--- src/rtl/if_id_hazard_controller_if.sv ---
// IF/ID hazard controller bus: decode-stage hazard inputs in, pipeline control out.
// master = pipeline/testbench side, slave = hazard controller.
interface if_id_hazard_controller_if;
    logic [4:0]  Rs_ID;
    logic [4:0]  Rt_ID;
    logic        MemRead_EX;
    logic [4:0]  Rt_EX;
    logic        Branch_Taken_ID;
    logic        Jump_ID;
    logic        MulDiv_Start_ID;
    logic        PC_Write;
    logic        IF_ID_Write;
    logic        IF_ID_Flush;
    logic        ID_EX_Bubble;
    logic        MulDiv_Busy;
    logic [15:0] Stall_Cycles;

    modport master (
        output Rs_ID, Rt_ID, MemRead_EX, Rt_EX, Branch_Taken_ID, Jump_ID, MulDiv_Start_ID,
        input  PC_Write, IF_ID_Write, IF_ID_Flush, ID_EX_Bubble, MulDiv_Busy, Stall_Cycles
    );

    modport slave (
        input  Rs_ID, Rt_ID, MemRead_EX, Rt_EX, Branch_Taken_ID, Jump_ID, MulDiv_Start_ID,
        output PC_Write, IF_ID_Write, IF_ID_Flush, ID_EX_Bubble, MulDiv_Busy, Stall_Cycles
    );
endinterface

--- src/rtl/if_id_hazard_controller.sv ---
// IF/ID hazard controller: load-use stall, branch/jump flush, optional multi-cycle
// mul/div stall enabled by macro HAZARD_MULDIV_STALL_EN.
module if_id_hazard_controller #(
    parameter int MULDIV_CYCLES = 32
) (
    input  logic                         Clk,
    input  logic                         Reset,
    if_id_hazard_controller_if.slave     bus
);

    typedef enum logic {RUN, MULDIV_WAIT} state_t;

    state_t      state;
    logic        lu, ct;
    logic        pc_write, if_id_write, if_id_flush, id_ex_bubble;
    logic [15:0] stall_cnt;

    assign lu = bus.MemRead_EX && (bus.Rt_EX != 5'd0) &&
                ((bus.Rt_EX == bus.Rs_ID) || (bus.Rt_EX == bus.Rt_ID));
    assign ct = bus.Branch_Taken_ID || bus.Jump_ID;

    // Load-use outranks control transfer; the branch is seen again once the stall clears.
    always_comb begin
        pc_write     = 1'b1;
        if_id_write  = 1'b1;
        if_id_flush  = 1'b0;
        id_ex_bubble = 1'b0;
        if (Reset) begin
            pc_write     = 1'b0;
            if_id_write  = 1'b0;
            if_id_flush  = 1'b1;
            id_ex_bubble = 1'b1;
        end else if (state == MULDIV_WAIT || lu) begin
            pc_write     = 1'b0;
            if_id_write  = 1'b0;
            id_ex_bubble = 1'b1;
        end else if (ct) begin
            if_id_flush  = 1'b1;
        end
    end

`ifdef HAZARD_MULDIV_STALL_EN
    localparam logic [5:0] WAIT_LOAD = 6'(MULDIV_CYCLES - 2);

    state_t     state_nxt;
    logic [5:0] wait_cnt, wait_cnt_nxt;

    // Wait_Cnt counts N-2..0, giving N-1 stalled cycles after the issuing cycle.
    always_comb begin
        state_nxt    = state;
        wait_cnt_nxt = wait_cnt;
        case (state)
            RUN: begin
                if (!lu && bus.MulDiv_Start_ID) begin
                    state_nxt    = MULDIV_WAIT;
                    wait_cnt_nxt = WAIT_LOAD;
                end
            end
            MULDIV_WAIT: begin
                if (wait_cnt == 6'd0) state_nxt = RUN;
                else                  wait_cnt_nxt = wait_cnt - 6'd1;
            end
        endcase
    end

    always_ff @(posedge Clk or posedge Reset) begin
        if (Reset) begin
            state    <= RUN;
            wait_cnt <= 6'd0;
        end else begin
            state    <= state_nxt;
            wait_cnt <= wait_cnt_nxt;
        end
    end

    assign bus.MulDiv_Busy = (state == MULDIV_WAIT);
`else
    logic unused_muldiv;

    assign state           = RUN;
    assign bus.MulDiv_Busy = 1'b0;
    assign unused_muldiv   = bus.MulDiv_Start_ID;
`endif

    always_ff @(posedge Clk or posedge Reset) begin
        if (Reset)
            stall_cnt <= 16'd0;
        else if (!pc_write && stall_cnt != 16'hFFFF)
            stall_cnt <= stall_cnt + 16'd1;
    end

    assign bus.PC_Write     = pc_write;
    assign bus.IF_ID_Write  = if_id_write;
    assign bus.IF_ID_Flush  = if_id_flush;
    assign bus.ID_EX_Bubble = id_ex_bubble;
    assign bus.Stall_Cycles = stall_cnt;

endmodule
--- src/flat_wrapper.sv ---
// flat-port wrapper written by rule: the top's interface ports become plain ports
module if_id_hazard_controller_flat 
#(
    parameter int MULDIV_CYCLES = 32
)
  (Clk, Reset, bus_Rs_ID, bus_Rt_ID, bus_MemRead_EX, bus_Rt_EX, bus_Branch_Taken_ID, bus_Jump_ID, bus_MulDiv_Start_ID, bus_PC_Write, bus_IF_ID_Write, bus_IF_ID_Flush, bus_ID_EX_Bubble, bus_MulDiv_Busy, bus_Stall_Cycles);
  if_id_hazard_controller_if bus_i ();
  input  logic Clk;
  input  logic Reset;
  input wire logic [$bits(bus_i.Rs_ID)-1:0] bus_Rs_ID;
  input wire logic [$bits(bus_i.Rt_ID)-1:0] bus_Rt_ID;
  input wire logic [$bits(bus_i.MemRead_EX)-1:0] bus_MemRead_EX;
  input wire logic [$bits(bus_i.Rt_EX)-1:0] bus_Rt_EX;
  input wire logic [$bits(bus_i.Branch_Taken_ID)-1:0] bus_Branch_Taken_ID;
  input wire logic [$bits(bus_i.Jump_ID)-1:0] bus_Jump_ID;
  input wire logic [$bits(bus_i.MulDiv_Start_ID)-1:0] bus_MulDiv_Start_ID;
  output wire logic [$bits(bus_i.PC_Write)-1:0] bus_PC_Write;
  output wire logic [$bits(bus_i.IF_ID_Write)-1:0] bus_IF_ID_Write;
  output wire logic [$bits(bus_i.IF_ID_Flush)-1:0] bus_IF_ID_Flush;
  output wire logic [$bits(bus_i.ID_EX_Bubble)-1:0] bus_ID_EX_Bubble;
  output wire logic [$bits(bus_i.MulDiv_Busy)-1:0] bus_MulDiv_Busy;
  output wire logic [$bits(bus_i.Stall_Cycles)-1:0] bus_Stall_Cycles;
  assign bus_i.Rs_ID = bus_Rs_ID;
  assign bus_i.Rt_ID = bus_Rt_ID;
  assign bus_i.MemRead_EX = bus_MemRead_EX;
  assign bus_i.Rt_EX = bus_Rt_EX;
  assign bus_i.Branch_Taken_ID = bus_Branch_Taken_ID;
  assign bus_i.Jump_ID = bus_Jump_ID;
  assign bus_i.MulDiv_Start_ID = bus_MulDiv_Start_ID;
  assign bus_PC_Write = bus_i.PC_Write;
  assign bus_IF_ID_Write = bus_i.IF_ID_Write;
  assign bus_IF_ID_Flush = bus_i.IF_ID_Flush;
  assign bus_ID_EX_Bubble = bus_i.ID_EX_Bubble;
  assign bus_MulDiv_Busy = bus_i.MulDiv_Busy;
  assign bus_Stall_Cycles = bus_i.Stall_Cycles;
  if_id_hazard_controller #(.MULDIV_CYCLES(MULDIV_CYCLES)) u_core (.Clk(Clk), .Reset(Reset), .bus(bus_i));
endmodule
--- config.mk ---
export PLATFORM = asap7
export DESIGN_NAME = if_id_hazard_controller_flat
export DESIGN_NICKNAME = d
export VERILOG_FILES = /design/src/rtl/if_id_hazard_controller_if.sv /design/src/rtl/if_id_hazard_controller.sv /design/src/flat_wrapper.sv
export SDC_FILE = /design/constraint.sdc
export NUM_CORES = 1
export LEC_CHECK = 0
export ABC_AREA = 1
export BUFFER_PORTS_ARGS = -buffer_cell BUFx4_ASAP7_75t_R
export CAP_MARGIN = 25
export CORE_MARGIN = 1.5
export CORE_UTILIZATION = 35
export CORNER = TC
export CTS_CLUSTER_SIZE = 40
export DETAILED_ROUTE_END_ITERATION = 6
export GPL_ROUTABILITY_DRIVEN = 0
export HOLD_SLACK_MARGIN = 6.0
export PLACE_DENSITY = 0.69
export SYNTH_ARGS = -nofsm -noshare
export SYNTH_HDL_FRONTEND = slang
export SYNTH_SLANG_ARGS = --single-unit
export TNS_END_PERCENT = 30
--- constraint.sdc ---
# times in ps, capacitances in fF
create_clock -name Clk -period 340 [get_ports Clk]
set_input_delay 0 -clock Clk [delete_from_list [all_inputs] [get_ports Clk]]
set_output_delay 0 -clock Clk [all_outputs]
set_load 1 [all_outputs]
* After elaboration in Yosys (flattened, before gate mapping)
Cells that the tools add are included.
** Word-level totals
- Output and inout port bits :: 21
- Bits in writable memories :: 0
- Input bits :: 21
- Register bits after elaboration :: 16
- Memory bits (read-only) :: 0
- Logic and storage cells :: 19
- Memories :: 0
- Bits in latches :: 0
** Cells by class
- Reductions and logical operators :: 7
- $add $sub $neg :: 1
- Bitwise gates (word level) :: 0
- Multiplexer cells :: 7
- Shift operators :: 0
- Divide/modulo/power cells :: 0
- $mul :: 0
- Order comparisons :: 0
- Eq/ne operators :: 3
** Operators by type and width (number)
- $add 16x1->16 const B :: 1
- $ne 16x16->1 const B :: 1
- $eq 5x5->1 :: 2
- $mux 1 :: 7
- $reduce_bool 5->1 :: 1
- $logic_and 1x1->1 :: 3
- $logic_or 1x1->1 :: 2
- $logic_not 1->1 :: 1

* Logic depth before layout (Yosys ltp)
- Depth after elaboration :: 7
- Mapped depth :: 9
- Mapped depth without buffers :: 8

* Worst setup path before layout
OpenSTA, ideal clock, no wires.
- Path type :: register to register
- From :: register u_core.stall_cnt[0] (netlist: u_core.bus.Stall_Cycles[0])
- To :: register u_core.stall_cnt[0] (netlist: u_core.bus.Stall_Cycles[0])
- Setup time :: 25.8 ps
- Buffers on the path :: 1
- Stages on the path, launching flop included :: 10
- Arrival :: 272.2 ps
- Period minus slack after synthesis :: 298.0 ps
- Data required time :: 314.2 ps
- Path slack :: 42.0 ps
- Cells stage by stage :: DFFASRHQNx1 > NOR2x2 > NAND2x2 > NOR3x2 > NAND2x2 > NOR3x2 > INVx5 > BUFx12f > AOI21x1 > NOR2x2
** On the way
- Longest elaborated chain between the ends :: 2
- Elaborated cells on any way between the ends :: 3
- Those cells by class :: 1 x add/sub; 1 x eq/ne; 1 x reduce/logical
** RTL lines
- start, declared :: RTL line if_id_hazard_controller.sv:16 : logic [15:0] stall_cnt;
- start signal, assigned :: RTL line if_id_hazard_controller.sv:89 : stall_cnt <= stall_cnt + 16'd1;
- branches (longest 2 deep; another with $add 16x1->16)
Several ways; the timed one is not identified.
A chain may end at the register's enable or synchronous reset.

* Final worst setup path
- From :: register u_core.stall_cnt[0] (netlist: u_core.bus.Stall_Cycles[0])
- To :: register u_core.stall_cnt[4] (netlist: u_core.bus.Stall_Cycles[4])
The elaborated chain is that of the path after synthesis.

==> run metrics <==
FF/Latch Area 6.07 um^2; Achievable Freq 3420 MHz; WL per Instance 1.47 um; Tot Pwr 407 uW; Filler cells 346; Initial Util 0.363; Startpoint Class flop; synth-to-layout area growth 27.4%; I/O pins 42; CTS clk-pin slew, worst paths 29 ps; Multi-input gate area 14.8 um^2; gr ovfl total 0; largest net degree at the start of global routing 20; top cells by area, synth DFFASRHQNx1 26%, AOI21x1 11%, AOI211x1 9.9%; critical path endpoint category flop; Ys Warns 1; drt first-iter violations 29; CP Data Arrival Time 334 ps; worst-skew pair later-pin latency 44 ps; vias 1498; PnR worst setup slack 47.2 ps; Synth area leader DFFASRHQNx1; standard-cell rows 29; Die Ht 11.1 um; clock sinks 16; clock skew 3.63 ps; Routed Antenna Nets 0; Leak 0.0214 uW; number of flip-flops in the largest register 16; Worst Hold Class input pin to flop; share of layout cells above drive strength 1 0.436; hpwl dp 336 um; Worst path slowest cell DFFASRHQNx1; port bufs 39; number of CTS-inserted buffers 3; max-capacitance violation count 0; worst slew pin tran 130 ps; data required time at the worst endpoint 381 ps; placed cell count 272; worst path bufs/invs 1; DRT Pass-1 Iters 2; delay-heaviest family, CP simple AND/OR/NAND/NOR gates; critical path depth 8; crit path max fanout 15; slowest stage delay, CP 81 ps; Worst R2R Setup Slack 47 ps; critical path class flop to flop; Final Max Tran Viols 0; Finished Layout Cells 278; DRT Wirelength 409 um; register area share after synthesis 0.263; number of global-route vias before repair 1529; first-pass GRT wire length 686 um; synthesis-stage register bit count 16; Worst VDD drop 2730 uV; DRC 0; Ant. Diodes 0; Root Buffer BUFx2; pre-CTS setup slack 48.2 ps; Tot GR Track Use 0.0423; Post-Syn Instances 163; Avg Inst Size Synth 0.141 um^2; Avg Vias per Cell 5.39; Max clock buf depth 2; status complete, no violations; power density over the cells 13900 nW/um^2; Post-Synthesis Cell Area 23.1 um^2; Final setup viols 0; Worst Reg-to-Reg Cells 8; Synth top area share 0.263; TritonCTS clock tree built; setup TNS 0 ps; die area 124 um^2; Hold Vio Cnt, Final 0; Slew Limit Headroom 0.593; Core ar. 63.4 um^2; DIE WIDTH 11.1 um; Final min period 293 ps; unrepaired setup endpoints after global routing no; H-tree levels 1; nets@finish 242; hold path cells 5; cell chain of the critical path NOR2x2 > NAND2x2 > NOR3x2 > NAND2x2 > NOR3x2 > BUFx3 > AOI211x1 > NOR2x2; Netlist cell types 29; Period Utilization, post-route 0.861
[worst min-delay path, cell delays in order]
cell and delay, ps:
BUFx2 13, BUFx4 23, AOI21x1 14, OAI21x1 13, NAND2x1 8
[path summary, 6_finish.rpt]
check                                              end                   startpoint
min in group asynchronous   u_core.bus.Stall_Cycles[4]                        Reset
min reg2reg                u_core.bus.Stall_Cycles[14]  u_core.bus.Stall_Cycles[14]
max reg2reg                 u_core.bus.Stall_Cycles[4]   u_core.bus.Stall_Cycles[0]
min                        u_core.bus.Stall_Cycles[14]                        Reset
max in group asynchronous   u_core.bus.Stall_Cycles[0]                        Reset
max                         u_core.bus.Stall_Cycles[4]   u_core.bus.Stall_Cycles[0]
[cell usage after synthesis]
cell,count
AND2x2,3
AND3x1,2
AO21x1,3
AOI211x1,13
AOI21x1,21
BUFx12f,2
BUFx2,4
BUFx6f,1
DFFASRHQNx1,16
INVx1,13
INVx2,6
INVx3,2
INVx5,1
NAND2x1,7
NAND2x2,4
NAND3x1,2
NOR2x1,24
NOR2x2,8
NOR3x1,1
NOR3x2,2
OA21x2,1
OAI21x1,2
OR2x2,1
OR3x1,2
TIEHIx1,1
TIELOx1,1
XNOR2x1,1
XNOR2x2,6
XOR2x2,13
[kinds of logic after synthesis]
| kind of cell | Yosys count | synth area share |
|---|---|---|
| buffers and inverters | 29 | 0.0923 |
| other | 2 | 0.00380 |
| AOI/OAI and AO/OA | 40 | 0.231 |
| and+or+nand+nor | 56 | 0.270 |
| xor gates and xnor gates | 20 | 0.140 |
| DFF | 16 | 0.263 |
[cells in the final DEF (no fill, tap or decap), types with 3 or more instances in the layout]
cell type / instances
AOI211x1: 13
BUFx3: 3
XNOR2x2: 6
INVx2: 6
XOR2x2: 13
AND2x2: 3
BUFx2: 5
NAND2x2: 4
INVx1: 13
BUFx4: 39
NAND2x1: 7
NOR2x2: 8
NOR2x1: 24
AO21x1: 3
DFFASRHQNx1: 16
AOI21x1: 21
TIEHIx1: 16
[metrics by stage]
step	hold slack [ps]	util	instance area, um^2
6_report	9.44	0.463	29.4
3_5_place_dp	42.1	0.454	28.8
2_1_floorplan	9.94	-	23.7
4_1_cts	7.64	0.463	29.4
3_3_place_gp	41.5	0.454	28.8
5_1_grt	7.63	0.463	29.4
[timing repair]
action | 4_1_cts | 5_1_grt
hold buffers | 2 | 0
setup endpoints to repair | 0 | 0
resized for setup | 0 | 0
setup buffers | 0 | 0
endpoints found under the hold margin | 7 | 0
[routing by layer]
metal / GRT usage / up-vias / wire, um
M7: 0 / - / 0
M6: 0 / 0 / 0
M5: 0.0121 / 0 / 9
M4: 0.0253 / 12 / 48
M3: 0.0812 / 65 / 192
M2: 0.0878 / 808 / 158
M1: - / 613 / -
[power by group]
part           leakage [uW]  total, uW  internal, uW  switching [uW]
clock network      0.000443       37.1          18.9            18.2
logic                0.0179        256           123             133
registers           0.00302        114          91.8            21.9
total                0.0214        407           234             173
[cell type report]
type	instances	area share
multi-input combinational	116	0.503
sequential	16	0.207
timing repair buffer	45	0.154
tap	58	0.0576
inverter	22	0.0397
tie	17	0.0253
clock buffer	4	0.0134
Note: power is estimated with default switching activity, not from simulation.
